The PDK used here is IHP SG13G2 with a modified .lib file: the timing, capacitance and power values were changed, while the .lef, .gds and wire RC files are unchanged. All results below are for the modified .lib, and differ from what the original PDK gives.

===== src/rtl/queue_pop_stage.sv =====
// Read-side pop stage: drains a register-file queue into a 2-entry (output + skid)
// registered valid/ready stream. Optional transfer counter via QUEUE_POP_STAGE_STATS_EN.
module queue_pop_stage #(
    parameter int unsigned W     = 32,
    parameter int unsigned CNT_W = 16
) (
    input  logic             clk,
    input  logic             arst,
    input  logic             i_q_empty_w,
    input  logic [W-1:0]     i_q_pop_dat,
    output logic             o_q_pop,
    input  logic             i_flush,
    output logic             o_valid,
    output logic [W-1:0]     o_dat,
    input  logic             i_ready
`ifdef QUEUE_POP_STAGE_STATS_EN
    ,
    output logic [CNT_W-1:0] o_xfer_cnt
`endif
);

    typedef enum logic [1:0] {
        S_EMPTY = 2'd0,
        S_ONE   = 2'd1,
        S_TWO   = 2'd2
    } state_e;

    state_e       state;
    logic [W-1:0] skid;
    logic         take;

    assign take    = o_valid & i_ready;
    assign o_q_pop = ~i_q_empty_w & ~i_flush & (state != S_TWO);

    always_ff @(posedge clk or posedge arst) begin
        if (arst) begin
            state   <= S_EMPTY;
            o_valid <= 1'b0;
            o_dat   <= '0;
            skid    <= '0;
        end else if (i_flush) begin
            // Data registers keep their contents; they are don't-care while invalid.
            state   <= S_EMPTY;
            o_valid <= 1'b0;
        end else begin
            unique case (state)
                S_EMPTY: begin
                    if (o_q_pop) begin
                        state   <= S_ONE;
                        o_valid <= 1'b1;
                        o_dat   <= i_q_pop_dat;
                    end
                end
                S_ONE: begin
                    if (o_q_pop && !take) begin
                        state <= S_TWO;
                        skid  <= i_q_pop_dat;
                    end else if (o_q_pop && take) begin
                        o_dat <= i_q_pop_dat;
                    end else if (take) begin
                        state   <= S_EMPTY;
                        o_valid <= 1'b0;
                    end
                end
                S_TWO: begin
                    if (take) begin
                        state <= S_ONE;
                        o_dat <= skid;
                    end
                end
                default: begin
                    state   <= S_EMPTY;
                    o_valid <= 1'b0;
                end
            endcase
        end
    end

`ifdef QUEUE_POP_STAGE_STATS_EN
    // Counts accepted transfers, including one accepted in a flush cycle.
    always_ff @(posedge clk or posedge arst) begin
        if (arst) begin
            o_xfer_cnt <= '0;
        end else if (take) begin
            o_xfer_cnt <= o_xfer_cnt + 1'b1;
        end
    end
`else
    logic [CNT_W-1:0] unused_cnt_w;
    assign unused_cnt_w = '0;
`endif

endmodule


===== config.mk =====
export PLATFORM = ihp-sg13g2
export DESIGN_NAME = queue_pop_stage
export DESIGN_NICKNAME = d
export VERILOG_FILES = /design/src/rtl/queue_pop_stage.sv
export SDC_FILE = /design/constraint.sdc
export NUM_CORES = 1
export LEC_CHECK = 0
export ABC_AREA = 1
export ABC_CLOCK_PERIOD_IN_PS = 2200
export BUFFER_PORTS_ARGS = -buffer_cell sg13g2_buf_2
export CAP_MARGIN = 20
export CORE_UTILIZATION = 49
export CTS_CLUSTER_SIZE = 7
export DETAILED_ROUTE_END_ITERATION = 7
export LIB_FILES = /design/modified/sg13g2_stdcell_typ_1p20V_25C.lib
export PLACE_DENSITY = 0.76
export RECOVER_POWER = 100
export SLEW_MARGIN = 10
export SYNTH_ARGS = -nofsm -noshare
export SYNTH_HDL_FRONTEND = slang
export SYNTH_SLANG_ARGS = --single-unit

===== constraint.sdc =====
create_clock -name clk -period 2.2 [get_ports clk]
set_input_delay 0.22 -clock clk [delete_from_list [all_inputs] [get_ports clk]]
set_output_delay 0.22 -clock clk [all_outputs]
set_load 0.005 [all_outputs]

===== ihp-sg13g2_excerpts/config.mk =====
# From ihp-sg13g2/config.mk (excerpt)
# The design's config.mk overrides what is set with ?=.
export DONT_USE_CELLS += \
sg13g2_lgcp_1 \
sg13g2_sighold \
sg13g2_slgcp_1 \
sg13g2_dfrbp_2
export CORE_MARGIN ?= 17.5
export PLACE_DENSITY ?= 0.65
export MIN_ROUTING_LAYER    ?= Metal2
export MAX_ROUTING_LAYER    ?= Metal5

===== ihp-sg13g2_excerpts/tech.lef =====
# From ihp-sg13g2/lef/sg13g2_tech.lef (excerpt)
LAYER Metal2
  TYPE ROUTING ;
  DIRECTION VERTICAL ;
  PITCH 0.48 ;
  WIDTH 0.20 ;
END Metal2
LAYER Metal3
  TYPE ROUTING ;
  DIRECTION HORIZONTAL ;
  PITCH 0.42 ;
  WIDTH 0.20 ;
END Metal3
LAYER Metal4
  TYPE ROUTING ;
  DIRECTION VERTICAL ;
  PITCH 0.48 ;
  WIDTH 0.20 ;
END Metal4
LAYER Metal5
  TYPE ROUTING ;
  DIRECTION HORIZONTAL ;
  PITCH 0.42 ;
  WIDTH 0.20 ;
END Metal5
# From ihp-sg13g2/lef/sg13g2_stdcell.lef (excerpt)
SITE CoreSite
  CLASS CORE ;
  SIZE 0.48 BY 3.78 ;
END CoreSite

===== ihp-sg13g2_excerpts/setRC.tcl =====
# From ihp-sg13g2/setRC.tcl (excerpt)
# Resistance in kohm and capacitance in pF, per um of wire. Final timing uses extracted values instead.
set_layer_rc -layer Metal2 -resistance 2.53519E-03 -capacitance 1.69121E-04
set_layer_rc -layer Metal3 -resistance 1.54329E-03 -capacitance 1.82832E-04
set_layer_rc -layer Metal4 -resistance 6.31424E-04 -capacitance 1.66454E-04
set_layer_rc -layer Metal5 -resistance 6.84051E-04 -capacitance 8.57431E-05
set_wire_rc -signal -resistance 2.07259E-03 -capacitance 1.73072E-04
set_wire_rc -clock -resistance 2.48603E-03 -capacitance 1.44812E-04

===== ihp-sg13g2_excerpts/modified/cells.lib =====
/* modified .lib (not the original values) */
/* An excerpt, not the whole library; the values are the modified ones that the flow read. Cells:
   for some kinds of gate, the type with the most total area after synthesis of run 1. It also
   covers part of the worst setup path after synthesis of run 1. Some of that path's arcs have their
   delay table, with only the index points near the path's slews and loads. The other tables are
   samples, cut to their first index points. Other cells, attributes and tables are omitted. */
/* /design/modified/sg13g2_stdcell_typ_1p20V_25C.lib (modified) */
library (sg13g2_stdcell_typ_1p20V_25C) {
  delay_model : table_lookup;
  capacitive_load_unit (1,pf);
  leakage_power_unit : "1pW";
  time_unit : "1ns";
  voltage_unit : "1V";
  nom_voltage : 1.2;
  power_lut_template (POWER_7x7ds1) {
    variable_1 : input_transition_time;
    variable_2 : total_output_net_capacitance;
  }
  lu_table_template (TIMING_DELAY_7x7ds1) {
    variable_1 : input_net_transition;
    variable_2 : total_output_net_capacitance;
  }
  power_lut_template (passive_POWER_7x1ds1) {
    variable_1 : input_transition_time;
  }
  cell (sg13g2_a21oi_2) {
    area : 14.5152;
    cell_leakage_power : 164.841;
    pin (Y) {
      direction : "output";
      function : "!((A1*A2)+B1)";
      timing () {
        related_pin : "A1";
        timing_sense : negative_unate;
        timing_type : combinational;
        cell_rise (TIMING_DELAY_7x7ds1) {
          index_1 ("0.0186, 0.0966, 0.174");
          index_2 ("0.001, 0.0468, 0.078");
          values ( \
            "0.0499464, 0.208868, 0.314732", \
            "0.0787385, 0.246745, 0.353147", \
            "0.0938803, 0.278485, 0.386225" \
          );
        }
      }
    }
    pin (A1) {
      direction : "input";
      capacitance : 0.00610369;
    }
    pin (A2) {
      direction : "input";
      capacitance : 0.00638429;
    }
    pin (B1) {
      direction : "input";
      capacitance : 0.00592212;
    }
  }
  cell (sg13g2_buf_8) {
    area : 23.5872;
    cell_leakage_power : 858.936;
    pin (X) {
      direction : "output";
      function : "A";
      timing () {
        related_pin : "A";
        timing_sense : positive_unate;
        timing_type : combinational;
        cell_rise (TIMING_DELAY_7x7ds1) {
          index_1 ("0.0966, 0.174, 0.3294");
          index_2 ("0.001, 0.1872");
          values ( \
            "0.149886, 0.268312", \
            "0.189242, 0.31081", \
            "0.24615, 0.374859" \
          );
        }
      }
    }
    pin (A) {
      direction : "input";
      capacitance : 0.00950802;
    }
  }
  cell (sg13g2_dfrbpq_1) {
    area : 48.9888;
    cell_leakage_power : 617.724;
    pin (Q) {
      direction : "output";
      function : "IQ";
      timing () {
        related_pin : "CLK";
        timing_sense : non_unate;
        timing_type : rising_edge;
        cell_rise (TIMING_DELAY_7x7ds1) {
          index_1 ("0.0186, 0.0966");
          index_2 ("0.001, 0.0234, 0.039, 0.0648");
          values ( \
            "0.281362, 0.398801, 0.47677, 0.606136", \
            "0.348989, 0.467464, 0.545641, 0.674363" \
          );
        }
      }
    }
    pin (CLK) {
      direction : "input";
      capacitance : 0.00243732;
      internal_power () {
        rise_power (passive_POWER_7x1ds1) {
          index_1 ("0.0186, 0.0966, 0.174");
          values ( \
            "0.0110468, 0.0106605, 0.0106869" \
          );
        }
      }
    }
    pin (D) {
      direction : "input";
      capacitance : 0.00124927;
    }
    pin (RESET_B) {
      direction : "input";
      capacitance : 0.00447626;
    }
    ff (IQ,IQN) {
      clear : "RESET_B'";
      clocked_on : "CLK";
      next_state : "D";
    }
  }
  cell (sg13g2_inv_1) {
    area : 5.4432;
    cell_leakage_power : 56.0728;
    pin (Y) {
      direction : "output";
      function : "!(A)";
    }
    pin (A) {
      direction : "input";
      capacitance : 0.00226529;
    }
  }
  cell (sg13g2_inv_2) {
    area : 7.2576;
    pin (Y) {
      direction : "output";
      function : "!(A)";
      timing () {
        related_pin : "A";
        timing_sense : negative_unate;
        timing_type : combinational;
        cell_rise (TIMING_DELAY_7x7ds1) {
          index_1 ("0.174, 0.3294");
          index_2 ("0.001, 0.0468");
          values ( \
            "0.0648826, 0.251365", \
            "0.0792447, 0.332977" \
          );
        }
      }
    }
    pin (A) {
      direction : "input";
      capacitance : 0.00448316;
    }
  }
  cell (sg13g2_mux2_1) {
    area : 18.144;
    cell_leakage_power : 344.875;
    pin (X) {
      direction : "output";
      function : "(!S*A0)+(S*A1)";
      timing () {
        related_pin : "A0";
        timing_sense : positive_unate;
        timing_type : combinational;
        cell_rise (TIMING_DELAY_7x7ds1) {
          index_1 ("0.0186, 0.0966");
          index_2 ("0.001, 0.0234, 0.039");
          values ( \
            "0.0863164, 0.163473, 0.211971", \
            "0.125117, 0.202637, 0.251241" \
          );
        }
      }
      internal_power () {
        related_pin : "S";
        rise_power (POWER_7x7ds1) {
          index_1 ("0.0186, 0.0966");
          index_2 ("0.001, 0.0234");
          values ( \
            "0.00680758, 0.00709303", \
            "0.00673907, 0.00701005" \
          );
        }
      }
    }
    pin (A0) {
      direction : "input";
      capacitance : 0.00311422;
    }
    pin (A1) {
      direction : "input";
      capacitance : 0.00323076;
    }
    pin (S) {
      direction : "input";
      capacitance : 0.00565635;
    }
  }
  cell (sg13g2_nand2_2) {
    area : 10.8864;
    cell_leakage_power : 165.413;
    pin (Y) {
      direction : "output";
      function : "!(A*B)";
      timing () {
        related_pin : "A";
        timing_sense : negative_unate;
        timing_type : combinational;
        cell_fall (TIMING_DELAY_7x7ds1) {
          index_1 ("0.0186, 0.0966, 0.174, 0.3294");
          index_2 ("0.001, 0.0468");
          values ( \
            "0.0396954, 0.183736", \
            "0.0695898, 0.242936", \
            "0.0864569, 0.294355", \
            "0.10916, 0.375256" \
          );
        }
      }
      timing () {
        related_pin : "B";
        timing_sense : negative_unate;
        timing_type : combinational;
        cell_rise (TIMING_DELAY_7x7ds1) {
          index_1 ("0.0186, 0.0966");
          index_2 ("0.001, 0.0468");
          values ( \
            "0.0351962, 0.129164", \
            "0.069745, 0.190911" \
          );
        }
      }
      internal_power () {
        related_pin : "B";
        rise_power (POWER_7x7ds1) {
          index_1 ("0.0186, 0.0966, 0.174");
          index_2 ("0.001, 0.0468");
          values ( \
            "0.00260957, 0.00283514", \
            "0.00241914, 0.0026494", \
            "0.00260069, 0.00259828" \
          );
        }
      }
    }
    pin (A) {
      direction : "input";
      capacitance : 0.00626261;
    }
    pin (B) {
      direction : "input";
      capacitance : 0.00639871;
    }
  }
  cell (sg13g2_nand3_1) {
    area : 9.072;
    pin (Y) {
      direction : "output";
      function : "!(A*B*C)";
      timing () {
        related_pin : "C";
        timing_sense : negative_unate;
        timing_type : combinational;
        cell_fall (TIMING_DELAY_7x7ds1) {
          index_1 ("0.174, 0.3294");
          index_2 ("0.001, 0.0234");
          values ( \
            "0.142841, 0.357762", \
            "0.176246, 0.422463" \
          );
        }
      }
    }
    pin (A) {
      direction : "input";
      capacitance : 0.00322534;
    }
    pin (B) {
      direction : "input";
      capacitance : 0.00337063;
    }
    pin (C) {
      direction : "input";
      capacitance : 0.00333667;
    }
  }
  cell (sg13g2_nor2_2) {
    area : 10.8864;
    cell_leakage_power : 187.423;
    pin (Y) {
      direction : "output";
      function : "!(A+B)";
      timing () {
        related_pin : "A";
        timing_sense : negative_unate;
        timing_type : combinational;
        cell_rise (TIMING_DELAY_7x7ds1) {
          index_1 ("0.0186, 0.0966, 0.174");
          index_2 ("0.001, 0.0234");
          values ( \
            "0.079971, 0.215592", \
            "0.127338, 0.277903", \
            "0.151419, 0.326282" \
          );
        }
      }
    }
    pin (A) {
      direction : "input";
      capacitance : 0.00684792;
    }
    pin (B) {
      direction : "input";
      capacitance : 0.0066131;
    }
  }
  cell (sg13g2_o21ai_1) {
    area : 9.072;
    cell_leakage_power : 92.4472;
    pin (Y) {
      direction : "output";
      function : "!((A1+A2)*B1)";
      timing () {
        related_pin : "A1";
        timing_sense : negative_unate;
        timing_type : combinational;
        cell_rise (TIMING_DELAY_7x7ds1) {
          index_1 ("0.0186, 0.0966, 0.174");
          index_2 ("0.001, 0.0234, 0.039");
          values ( \
            "0.078873, 0.26388, 0.390561", \
            "0.112511, 0.302118, 0.429133", \
            "0.134383, 0.334843, 0.462323" \
          );
        }
      }
    }
    pin (A1) {
      direction : "input";
      capacitance : 0.00384357;
    }
    pin (A2) {
      direction : "input";
      capacitance : 0.00380828;
    }
    pin (B1) {
      direction : "input";
      capacitance : 0.00365898;
    }
  }
  cell (sg13g2_xor2_1) {
    area : 14.5152;
    cell_leakage_power : 144.157;
    pin (X) {
      direction : "output";
      function : "(A^B)";
      timing () {
        related_pin : "A";
        timing_sense : non_unate;
        timing_type : combinational;
        cell_rise (TIMING_DELAY_7x7ds1) {
          index_1 ("0.0186, 0.0966, 0.174");
          index_2 ("0.001, 0.0234, 0.039");
          values ( \
            "0.0687097, 0.22308, 0.328809", \
            "0.102187, 0.261807, 0.36788", \
            "0.122674, 0.294407, 0.401367" \
          );
        }
      }
    }
    pin (A) {
      direction : "input";
      capacitance : 0.0052282;
    }
    pin (B) {
      direction : "input";
      capacitance : 0.00467341;
    }
  }
}

The following results are with the modified .lib, not the original.
# Use of the excerpt's cells after synthesis of run 1
# synth_cells_by_type
lib_cell	count	total_area_um2
dfrbpq_1	67	3282.2
nand2_2	70	762.0
mux2_1	26	471.7
o21ai_1	43	390.1
buf_8	6	141.5
inv_1	10	54.4
nand3_1	5	45.4
a21oi_2	2	29.0
inv_2	3	21.8
nor2_2	2	21.8
xor2_1	1	14.5
types not in the excerpt (9)	97	988.8
total	332	6223.4

# Slew, load and delay along the worst setup path after synthesis of run 1
# Ideal clock, no wire load.
# synth_launch
kind	reg2reg
launch_clock_arrival_ns	0.0000
# synth_arcs
lib_cell	arc	edge_in_out	input_transition_ns	fanout	load_pF	cell_delay_ns	t_out_ns
dfrbpq_1	CLK to Q	rise to rise	0.0000	6	0.0318	0.4245	0.4245
nand3_1	C to Y	rise to fall	0.2464	3	0.0116	0.2669	0.6915
inv_2	A to Y	fall to rise	0.1938	2	0.0127	0.1167	0.8081
nand2_2	A to Y	rise to fall	0.0968	2	0.0094	0.1012	0.9094
a21oi_2	A1 to Y	fall to rise	0.0763	5	0.0360	0.1980	1.1074
buf_8	A to X	rise to rise	0.2104	10	0.0638	0.2441	1.3514
nand2_2	A to Y	rise to fall	0.0832	1	0.0061	0.0833	1.4348
nand2_2	B to Y	fall to rise	0.0642	1	0.0012	0.0560	1.4908
# synth_path_end
arrival_time_ns	1.4908
required_time_ns	1.9824
path_slack_ns	0.4916

The following results are with the modified .lib, not the original.
==> results of run 1 <==
==> where the power goes <==
part	internal (mW)	switching [mW]
clock network	0.473	0.335
logic	0.427	0.484
registers	2.41	0.226
total	3.31	1.04
==> cell usage in the layout (no fill, tap or decap) <==
| master | n |
|---|---|
| dfrbpq_1 | 66 |
| buf_2 | 63 |
| buf_1 | 62 |
| nand2_2 | 52 |
| o21ai_1 | 43 |
| nand2_1 | 42 |
| dlygate4sd3_1 | 32 |
| nand2b_1 | 29 |
| mux2_1 | 26 |
| nand2b_2 | 24 |
| buf_8 | 20 |
| inv_1 | 10 |
| inv_4 | 5 |
| nand3_1 | 5 |
| a21oi_1 | 3 |
| inv_2 | 3 |
| nor2_2 | 2 |
| a21oi_2 | 2 |
| xor2_1 | 1 |
| nand4_1 | 1 |
| buf_4 | 1 |
| dfrbpq_2 | 1 |
==> logic make-up after synthesis <==
group	share of synthesized area
buffers and inverters	0.0615
xor gates and xnor gates	0.00233
and+or+nand+nor	0.261
AOI/OAI and AO/OA	0.0717
DFF	0.527
muxes	0.0758
==> Yosys cell counts, drive strengths merged <==
| master | n |
|---|---|
| nand2 | 94 |
| dfrbpq | 67 |
| nand2b | 53 |
| o21ai | 43 |
| mux2 | 26 |
| inv | 18 |
| buf | 17 |
| a21oi | 5 |
| nand3 | 5 |
| nor2 | 2 |
| nand4 | 1 |
| xor2 | 1 |
==> flip-flops by register name, summed over array words and instances, names as in the netlist <==
name     flops
state        2
o_dat       32
o_valid      1
skid        32
==> routing by layer <==
| layer | vias up | wire length (um) | track usage |
|---|---|---|---|
| Metal1 | 1437 | - | - |
| Metal2 | 1124 | 6170 | 0.193 |
| Metal3 | 26 | 4530 | 0.108 |
| Metal4 | 0 | 134 | 0 |
| Metal5 | - | 0 | 0 |
==> worst max path at each step <==
| stage | from | end | slack [ns] |
|---|---|---|---|
| CTS | state[1]$_DFFE_PP0P_ | o_dat[31]$_DFFE_PP0P_ | 0.06 |
| floorplan | state[0]$_DFFE_PP0P_ | o_dat[21]$_DFFE_PP0P_ | 0.49 |
| global placement | state[0]$_DFFE_PP0P_ | o_dat[27]$_DFFE_PP0P_ | 0.24 |
| detailed placement | state[0]$_DFFE_PP0P_ | o_dat[31]$_DFFE_PP0P_ | 0.006 |
| global route | o_valid$_DFFE_PP0P_ | o_dat[1]$_DFFE_PP0P_ | 0.009 |
| finish | state[1]$_DFFE_PP0P_ | o_dat[31]$_DFFE_PP0P_ | 0.14 |
==> critical path: cells and delay by family (launching register included) <==
| kind | cells | cell delay [ns] |
|---|---|---|
| AND/OR/NAND/NOR | 3 | 0.41 |
| flip-flops | 1 | 0.52 |
| buffers and inverters | 4 | 0.83 |
| AO/OA/AOI/OAI | 1 | 0.10 |
==> through the flow <==
stage | std cells | instance area (um^2) | setup WS (ns)
2_1_floorplan | 332 | 6230 | 0.492
3_3_place_gp | 430 | 7030 | 0.237
3_5_place_dp | 431 | 7040 | 0.00615
4_1_cts | 493 | 8050 | 0.0575
5_1_grt | 493 | 7940 | 0.00874
6_report | 493 | 7940 | 0.138
==> timing repair <==
item,CTS,global route
hold buffers,32,0
endpoints found under the hold margin,32,0
resized for setup,1,2
pin swaps,0,1
setup endpoints to repair,2,6
==> final cells by class <==
| class | instances | area, um^2 | share of cell area |
|---|---|---|---|
| flip-flops and latches | 67 | 3280 | 0.414 |
| multi-input cells | 230 | 2490 | 0.314 |
| repair buffers | 148 | 1540 | 0.195 |
| clock buffers | 30 | 486 | 0.0613 |
| inverters | 18 | 131 | 0.0165 |
==> results.md, run 1 <==
* GR Overflow Total at 0
* Setup TNS at 0 ns
* Yosys reg bits at 67
* Max incr delay on CP at 0.52 ns
* Share of the synthesized area in the top cell type at 0.527
* Max-cap violations at 0
* GRT Total Usage at 0.0726
* Drt drc at 0
* Cell variety after synth at 20
* Synth area leaders: dfrbpq_1 (53%), nand2_2 (12%), mux2_1 (7.6%)
* Antenna Violating Nets Remaining at 0
* PwrDens at 548 nW/um^2
* Clock tree buffer depth at 2
* Hold endpoint: o_valid$_DFFE_PP0P_
* Vias/cell at 5.25
* First-pass GRT wire length at 17800 um
* DRT Pass-1 Iters at 4
* Crit path cell chain: nand2_2 > buf_2 > buf_8 > buf_2 > buf_1 > o21ai_1 > nand2b_2 > nand2_2
* Post-CTS Setup Inserts at 0
* Syn Inst Count at 332
* Count of final hold-check violations at 0
* Taps Inserted at 0
* Status: finished with violations
* Critical R2R Launch: state[1]$_DFFE_PP0P_
* Syn avg cell area at 18.7 um^2
* RSZ-0062 raised after global routing: no
* Final worst path period share at 0.937
* Initial antenna violation count at 0
* H-tree levels at 4
* RD Place Congestion at 0.498
* Fmax at 485 MHz
* Largest net degree at the start of global routing at 17
* Final Core Density at 0.645
* Clock Sinks at 67
* Drt total wl at 10800 um
* Root buf cell: buf_4
* CTS tree: built
* VDD IR max at 6.78 mV
* Die H at 148 um
* Warning count from the yosys run at 1
* P_leak at 291 nW
* Crit path max fanout at 8
* Fillers at 616
* DP HPWL at 8130 um
* I/O pin cnt at 71
* Site row count at 29
* Core footprint at 12300 um^2
* Worst Skew at 0.00507 ns
* Arr. time, crit path at 2.45 ns
* Rel. slew slack at 0.863
* Syn Nets at 369
* Antenna cell count at 0
* Type of origin of the critical path: flip-flop
* Seq/Total Area, Yosys at 0.527
* Max Slew Vio Count at 0
* Final nets at 519
* Largest area contributor in the netlist: dfrbpq_1
* Crit-path slowest cell: dfrbpq_1
* DRT iter0 DRCs at 157
* Die area at 21800 um^2
* Die X at 148 um
* Worst Tran Pin Value at 0.343 ns
* Hold slack at 0.0739 ns
* Clock latency on the worst-skew pair at 0.60 ns
* Worst r2r dst: o_dat[31]$_DFFE_PP0P_
* Via Count at 2587
* Worst path required time at 2.59 ns
* Area Growth Syn to Fin at 27.6%
* Vias in the first global route at 2851
* Post-DR wirelength/cell at 22.0 um
* Hold crit path type: in2reg
* Critical path class: reg2reg
* R2R depth at 8
* Final Critical Period at 2.06 ns
* PnR Total Power at 4.35 mW
* Final setup fails at 0
* Share of cells above drive strength 1 at 0.351
* Synthesized area at 6220 um^2
* Min-delay src: i_flush
* Initial Util at 0.505
* I/O Buffers at 70
* Clock-pin slew on the worst setup and hold paths at 0.06 ns
* CTS Buf Count at 17
* Worst Hold Path Cells at 4
* Max-fanout violation count at 1
* Failing checks: max-fanout violations
* Reg-to-reg slack, setup at 0.14 ns
* Crit end category: flip-flop
(Power assumes the default switching activity.)
==> run 2: changes to the inputs <==
--- a/config.mk
+++ b/config.mk
@@ -6,7 +6,7 @@
 export NUM_CORES = 1
 export LEC_CHECK = 0
 export ABC_AREA = 1
-export ABC_CLOCK_PERIOD_IN_PS = 2200
+export ABC_CLOCK_PERIOD_IN_PS = 1700
 export BUFFER_PORTS_ARGS = -buffer_cell sg13g2_buf_2
 export CAP_MARGIN = 20
 export CORE_UTILIZATION = 49
@@ -15,7 +15,6 @@
 export LIB_FILES = /design/modified/sg13g2_stdcell_typ_1p20V_25C.lib
 export PLACE_DENSITY = 0.76
 export RECOVER_POWER = 100
-export SLEW_MARGIN = 10
 export SYNTH_ARGS = -nofsm -noshare
 export SYNTH_HDL_FRONTEND = slang
 export SYNTH_SLANG_ARGS = --single-unit
==> constraint.sdc (replaced) <==
create_clock -name clk -period 1.7 [get_ports clk]
set_input_delay 0.17 -clock clk [delete_from_list [all_inputs] [get_ports clk]]
set_output_delay 0.17 -clock clk [all_outputs]
set_load 0.005 [all_outputs]
The following results are with the modified .lib, not the original.
==> run 2 against run 1 <==
- the run ends with max-fanout violations, negative setup slack unresolved
- maximum frequency up 13%
- non-clock buffer count increased by 26
- clock skew is 0.0024 ns higher
- cell count is 5.7% higher
- sequential share of layout area is 2.7 points lower
- critical endpoint is now skid[9]$_DFFE_PP0P_
- largest cell class unchanged
==> results.md, run 2 (same netlist as run 1, synthesis figures left out) <==
* Count of final hold-check violations at 0 (unchanged)
* Clock Sinks at 67 (unchanged)
* Internal Power at 4.41 mW (+33%)
* Final setup fails at 66 (+66)
* VDD IR max at 7.25 mV (+7.0%)
* Max Slew Vio Count at 0 (unchanged)
* Setup TNS at -5.37 ns (-5.37 ns)
* Root buf cell: buf_4
* Status: finished with violations
* Arr. time, crit path at 2.20 ns (-0.25 ns)
* Post-DR wirelength/cell at 22.8 um (+3.6%)
* Sw Share at 0.249 (+0.00900)
* Largest net degree at the start of global routing at 17 (unchanged)
* Antenna cell count at 0 (unchanged)
* Fillers at 587 (-4.7%)
* Share of cells above drive strength 1 at 0.418 (+0.0675)
* Drt drc at 0 (unchanged)
* Final nets at 545 (+5.0%)
* RSZ-0062 raised after global routing: yes
* Vias/cell at 5.21 (-0.69%)
* H-tree levels at 4 (unchanged)
* I/O Buffers at 70 (unchanged)
* Psw at 1.46 mW (+40%)
* Logic gate share of total power at 0.236 (+0.027)
* Area Growth Syn to Fin at 36.7%
* Clock latency on the worst-skew pair at 0.59 ns (about the same)
* Type of origin of the critical path: flip-flop
* Initial antenna violation count at 0 (unchanged)
* Crit path max fanout at 8 (unchanged)
* Clock power frac at 0.182 (-0.004)
* Fmax at 549 MHz (+13%)
* RD Place Congestion at 0.495 (-0.62%)
* Hold slack at 0.0898 ns (+0.0159 ns)
* Max-fanout violation count at 1 (unchanged)
* DP HPWL at 8500 um (+4.5%)
* Most frequent cells in the layout: nand2_2 (71), buf_2 (68), buf_1 (66), dfrbpq_1 (65), o21ai_1 (43)
* P_leak at 281 nW (-3.7%)
* Final worst path period share at 1.07 (+0.134)
* Critical path class: reg2reg
* CTS tree: built
* GR Overflow Total at 0 (unchanged)
* Crit end category: flip-flop
* Drt total wl at 11900 um (+9.5%)
* Core footprint at 12300 um^2 (unchanged)
* Die H at 148 um (unchanged)
* Site row count at 29 (unchanged)
* Vias in the first global route at 2961 (+3.9%)
* Clock tree buffer depth at 2 (unchanged)
* GRT Total Usage at 0.0769 (+0.00428)
* Worst path required time at 2.08 ns (-0.51 ns)
* Rel. slew slack at 0.865 (+0.00185)
* Worst Skew at 0.00743 ns (+0.00236 ns)
* Commonest non-fill, non-tap cell in the layout: nand2_2
* PnR Total Power at 5.87 mW (+35%)
* Setup ws final at -0.121 ns (-0.259 ns)
* Worst Tran Pin Value at 0.338 ns (-0.00464 ns)
* Taps Inserted at 0 (unchanged)
* Hold crit path type: in2reg
* Sequential power share at 0.582 (-0.023)
* PwrDens at 690 nW/um^2 (+26%)
* Die area at 21800 um^2 (unchanged)
* Final Critical Period at 1.82 ns (-0.241 ns)
* First-pass GRT wire length at 18900 um (+5.9%)
* Initial Util at 0.505 (unchanged)
* Largest registers: o_dat: 32 flops, skid: 32 flops, state: 2 flops
* DRT Pass-1 Iters at 4 (unchanged)
* Max-cap violations at 0 (unchanged)
* DRT iter0 DRCs at 109 (-31%)
* I/O pin cnt at 71 (unchanged)
* CTS Buf Count at 17 (unchanged)
* Via Count at 2715 (+4.9%)
* Clock-pin slew on the worst setup and hold paths at 0.06 ns (about the same)
* Die X at 148 um (unchanged)
* Antenna Violating Nets Remaining at 0 (unchanged)
* Failing checks: max-fanout violations, negative setup slack
run 2: changes by cell type in the layout (fill, tap and decap cells not counted), moves of 2 or more:
cell     before  now
buf_16        0    3
nand2_1      42   23
inv_2         3    5
buf_8        20   27
buf_2        63   68
buf_1        62   66
buf_4         1    8
nand2_2      52   71
run 2: critical path, stage by stage, from the launching register on:
cell and delay [ns]:
dfrbpq_2 0.40, inv_4 0.06, nand3_1 0.23, inv_2 0.12, buf_1 0.16, nand2_2 0.10
buf_4 0.20, buf_8 0.17, mux2_1 0.16
run 2: per-layer routing:
metal,track usage,wire (um)
Metal2,0.205,7020
Metal4,0.000634,87
Metal5,0,0
Metal3,0.113,4760
run 2: what timing repair did:
| action | in CTS | in global routing |
|---|---|---|
| hold buffers | 32 | 0 |
| pin swaps | 7 | 20 |
| setup endpoints to repair | 66 | 68 |
| endpoints found under the hold margin | 32 | 0 |
| setup buffers | 17 | 5 |
| resized for setup | 16 | 14 |
| cloned | 0 | 0 |
run 2: worst paths after layout:
kind / start / depth (start not counted) / endpoint / slack [ns]
worst max-delay path: state[1]$_DFFE_PP0P_ / 8 / skid[9]$_DFFE_PP0P_ / -0.12
worst min register to register: o_dat[20]$_DFFE_PP0P_ / 2 / o_dat[20]$_DFFE_PP0P_ / 0.53
worst max register to register: state[1]$_DFFE_PP0P_ / 8 / skid[9]$_DFFE_PP0P_ / -0.12
worst min-delay path: i_flush / 5 / o_valid$_DFFE_PP0P_ / 0.09
min in group asynchronous: arst / 2 / o_dat[22]$_DFFE_PP0P_ / 0.23
max in group asynchronous: arst / 4 / o_dat[1]$_DFFE_PP0P_ / 0.63
run 2: layout make-up:
type	instances	area [um^2]	area share
multi-input combinational	230	2570	0.302
sequential	67	3290	0.386
timing repair buffer	174	2020	0.238
clock buffer	30	486	0.0572
clock inverter	2	10.9	0.00128
inverter	18	134	0.0158
run 2: power groups by stage:
stage / logic, mW / clock network [mW] / registers (mW)
after floorplan: 0.792 / 0 / 3.41
after global placement: 1.21 / 0 / 3.44
after detailed placement: 1.25 / 0 / 3.46
after CTS: 1.38 / 1.09 / 3.42
after global routing: 1.54 / 1.16 / 3.47
final: 1.38 / 1.07 / 3.42
run 2: through the flow:
step | instances | setup WS, ns | util | area [um^2]
after floorplan | 332 | 0.0652 | - | 6230
after global placement | 443 | -0.118 | 0.582 | 7170
after detailed placement | 443 | -0.190 | 0.582 | 7170
after CTS | 523 | -0.0993 | 0.689 | 8480
after global routing | 521 | -0.254 | 0.691 | 8510
final | 521 | -0.121 | 0.691 | 8510
==> run 3: changes to the inputs <==
--- a/config.mk
+++ b/config.mk
@@ -14,7 +14,7 @@
 export DETAILED_ROUTE_END_ITERATION = 7
 export LIB_FILES = /design/modified/sg13g2_stdcell_typ_1p20V_25C.lib
 export PLACE_DENSITY = 0.76
-export RECOVER_POWER = 100
+export SLEW_MARGIN = 40
 export SYNTH_ARGS = -nofsm -noshare
 export SYNTH_HDL_FRONTEND = slang
 export SYNTH_SLANG_ARGS = --single-unit
The following results are with the modified .lib, not the original.
==> run 3 against run 2 <==
- the run still ends with max-fanout violations, negative setup slack unresolved
- worst setup slack got worse by 0.0017 ns
- global-route usage unchanged
- count of clock-buffer cells in the layout unchanged
- utilization increased by 0.38 points
- register-to-register slack about the same
- largest power group unchanged
- cell count unchanged
- critical path depth unchanged
- maximum frequency about the same
- clock power about the same
- wire length about the same
==> results.md, run 3 (same netlist as run 1, synthesis figures left out) <==
* Worst path required time at 2.08 ns (about the same)
* Largest registers: o_dat: 32 flops, skid: 32 flops, state: 2 flops
* Post-DR wirelength/cell at 22.8 um (about the same)
* Metal2 Wirelength at 7030 um (+0.13%)
* Reg-to-reg slack, setup at -0.12 ns (about the same)
* Worst Skew at 0.00753 ns (+0.0000991 ns)
* Via Count at 2746 (+1.1%)
* Crit path from: state[1]$_DFFE_PP0P_
* Sw Share at 0.248 (-0.000595)
* First-pass GRT wire length at 18900 um (unchanged)
* Count of final hold-check violations at 0 (unchanged)
* Antenna Violating Nets Remaining at 0 (unchanged)
* Crit-path slowest cell: dfrbpq_2
* Worst Tran Pin Value at 0.344 ns (+0.00603 ns)
* Drt total wl at 11900 um (about the same)
* Clock tree buffer depth at 2 (unchanged)
* I/O Buffers at 70 (unchanged)
* Clock Sinks at 67 (unchanged)
* Post-Place Cells at 443 (unchanged)
* Initial antenna violation count at 0 (unchanged)
* Most frequent cells in the layout: buf_2 (84), nand2_2 (71), dfrbpq_1 (65), buf_1 (49), o21ai_1 (43)
* P_leak at 282 nW (+0.62%)
* Crit path buf inv count at 5 (unchanged)
* Drt drc at 0 (unchanged)
* Setup TNS at -5.46 ns (-0.0948 ns)
* Largest net degree at the start of global routing at 17 (unchanged)
* Layout Cells excl Fill at 521 (unchanged)
* RD Place Congestion at 0.495 (unchanged)
* Status: finished with violations
* DRT Pass-1 Iters at 4 (unchanged)
* Commonest non-fill, non-tap cell in the layout: buf_2
* Final setup fails at 66 (unchanged)
* Crit path cell chain: inv_4 > nand3_1 > inv_2 > buf_1 > nand2_2 > buf_4 > buf_8 > mux2_1
* GR Overflow Total at 0 (unchanged)
* Setup ws final at -0.122 ns (-0.00174 ns)
* Failing checks: max-fanout violations, negative setup slack
* Clock-pin slew on the worst setup and hold paths at 0.06 ns (about the same)
* Arr. time, crit path at 2.20 ns (about the same)
* Taps Inserted at 0 (unchanged)
* Max incr delay on CP at 0.40 ns (about the same)
* PwrDens at 689 nW/um^2 (-0.11%)
* Final Critical Period at 1.82 ns (+0.00174 ns)
* Critical R2R Launch: state[1]$_DFFE_PP0P_
* Metal4 WL at 84 um (-3.4%)
* CTS Buf Count at 17 (unchanged)
* Die X at 148 um (unchanged)
* Clock power frac at 0.181 (about the same)
* GRT Total Usage at 0.0769 (unchanged)
* Area after DPL at 7170 um^2 (unchanged)
* Vias in the first global route at 2961 (unchanged)
* Worst r2r dst: skid[9]$_DFFE_PP0P_
* CTS tree: built
* Crit path max fanout at 8 (unchanged)
* DRT iter0 DRCs at 115 (+5.5%)
* Metal3 WL post-DR at 4750 um (-0.15%)
* Rel. slew slack at 0.863 (-0.00240)
* Hold slack at 0.0875 ns (-0.00230 ns)
* Sequential power share at 0.580 (-0.002)
* Hold crit path type: in2async
* Final worst path period share at 1.07 (about the same)
* VDD IR max at 7.26 mV (+0.12%)
* Clock latency on the worst-skew pair at 0.59 ns (about the same)
* Type of origin of the critical path: flip-flop
* Final nets at 545 (unchanged)
* Max Slew Vio Count at 0 (unchanged)
* Core footprint at 12300 um^2 (unchanged)
* Max-cap violations at 0 (unchanged)
* Post-route cell area at 8550 um^2 (+0.55%)
* Crit path max-delay family: buffers and inverters
* Psw at 1.46 mW (+0.20%)
* Logic gate share of total power at 0.239 (+0.003)
* Share of cells above drive strength 1 at 0.453 (+0.0345)
* H-tree levels at 4 (unchanged)
* Vias/cell at 5.27 (+1.1%)
* Site row count at 29 (unchanged)
* Area Growth Syn to Fin at 37.4%
* Crit end category: flip-flop
* Final Core Density at 0.695 (+0.00383)
* Initial Util at 0.505 (unchanged)
* DP HPWL at 8500 um (unchanged)
* Fmax at 549 MHz (about the same)
* Internal Power at 4.43 mW (+0.52%)
* Critical path class: reg2reg
* Die area at 21800 um^2 (unchanged)
* I/O pin cnt at 71 (unchanged)
* Root buf cell: buf_4
* Antenna cell count at 0 (unchanged)
* RSZ-0062 raised after global routing: yes
* Max-fanout violation count at 1 (unchanged)
* R2R depth at 8 (unchanged)
* Die H at 148 um (unchanged)
## run 3: changes by cell type in the layout (fill, tap and decap cells not counted)
cell | previous run | this run
buf_1 | 66 | 49
buf_2 | 68 | 84
buf_8 | 27 | 28
inv_1 | 10 | 9
inv_2 | 5 | 6
## run 3: through the flow
step                power, mW  worst slack, ns
finish                   5.90           -0.122
global route             6.20           -0.254
CTS                      5.89          -0.0993
detailed placement       4.71           -0.190
global placement         4.65           -0.118
floorplan                4.20           0.0652
## run 3: cell type report
cell class | instances | area, um^2
Clock inverter | 2 | 10.9
Sequential cell | 67 | 3290
Clock buffer | 30 | 486
Multi-Input combinational cell | 230 | 2570
Fill cell | 573 | 3760
Inverter | 18 | 136
Timing Repair Buffer | 174 | 2070
## run 3: per-layer routing
metal,share of wire,up-vias,track usage
Metal4,0.0071,4,0.000634
Metal5,0.00084,-,0
Metal2,0.59,1227,0.205
Metal1,-,1484,-
Metal3,0.40,31,0.113
## run 3: how the worst max path moves through the flow
stage	endpoint	slack [ns]	cells past startpoint
floorplan	o_dat[0]$_DFFE_PP0P_	0.07	10
global placement	o_dat[13]$_DFFE_PP0P_	-0.12	9
detailed placement	o_dat[30]$_DFFE_PP0P_	-0.19	7
CTS	skid[9]$_DFFE_PP0P_	-0.1	7
global route	skid[9]$_DFFE_PP0P_	-0.25	8
finish	skid[9]$_DFFE_PP0P_	-0.12	8
## run 3: repair_timing
action	4_1_cts	5_1_grt
hold buffers	32	0
setup endpoints to repair	66	68
gates resized for setup	16	14
setup buffers	17	5
pin swaps	7	20
hold endpoints to repair	32	0
## run 3: power by group through the flow
stage	clock (mW)	combinational [mW]	sequential (mW)
after global placement	0	1.21	3.44
after global routing	1.16	1.56	3.47
after detailed placement	0	1.25	3.46
after floorplan	0	0.792	3.41
after CTS	1.09	1.38	3.42
final	1.07	1.41	3.42
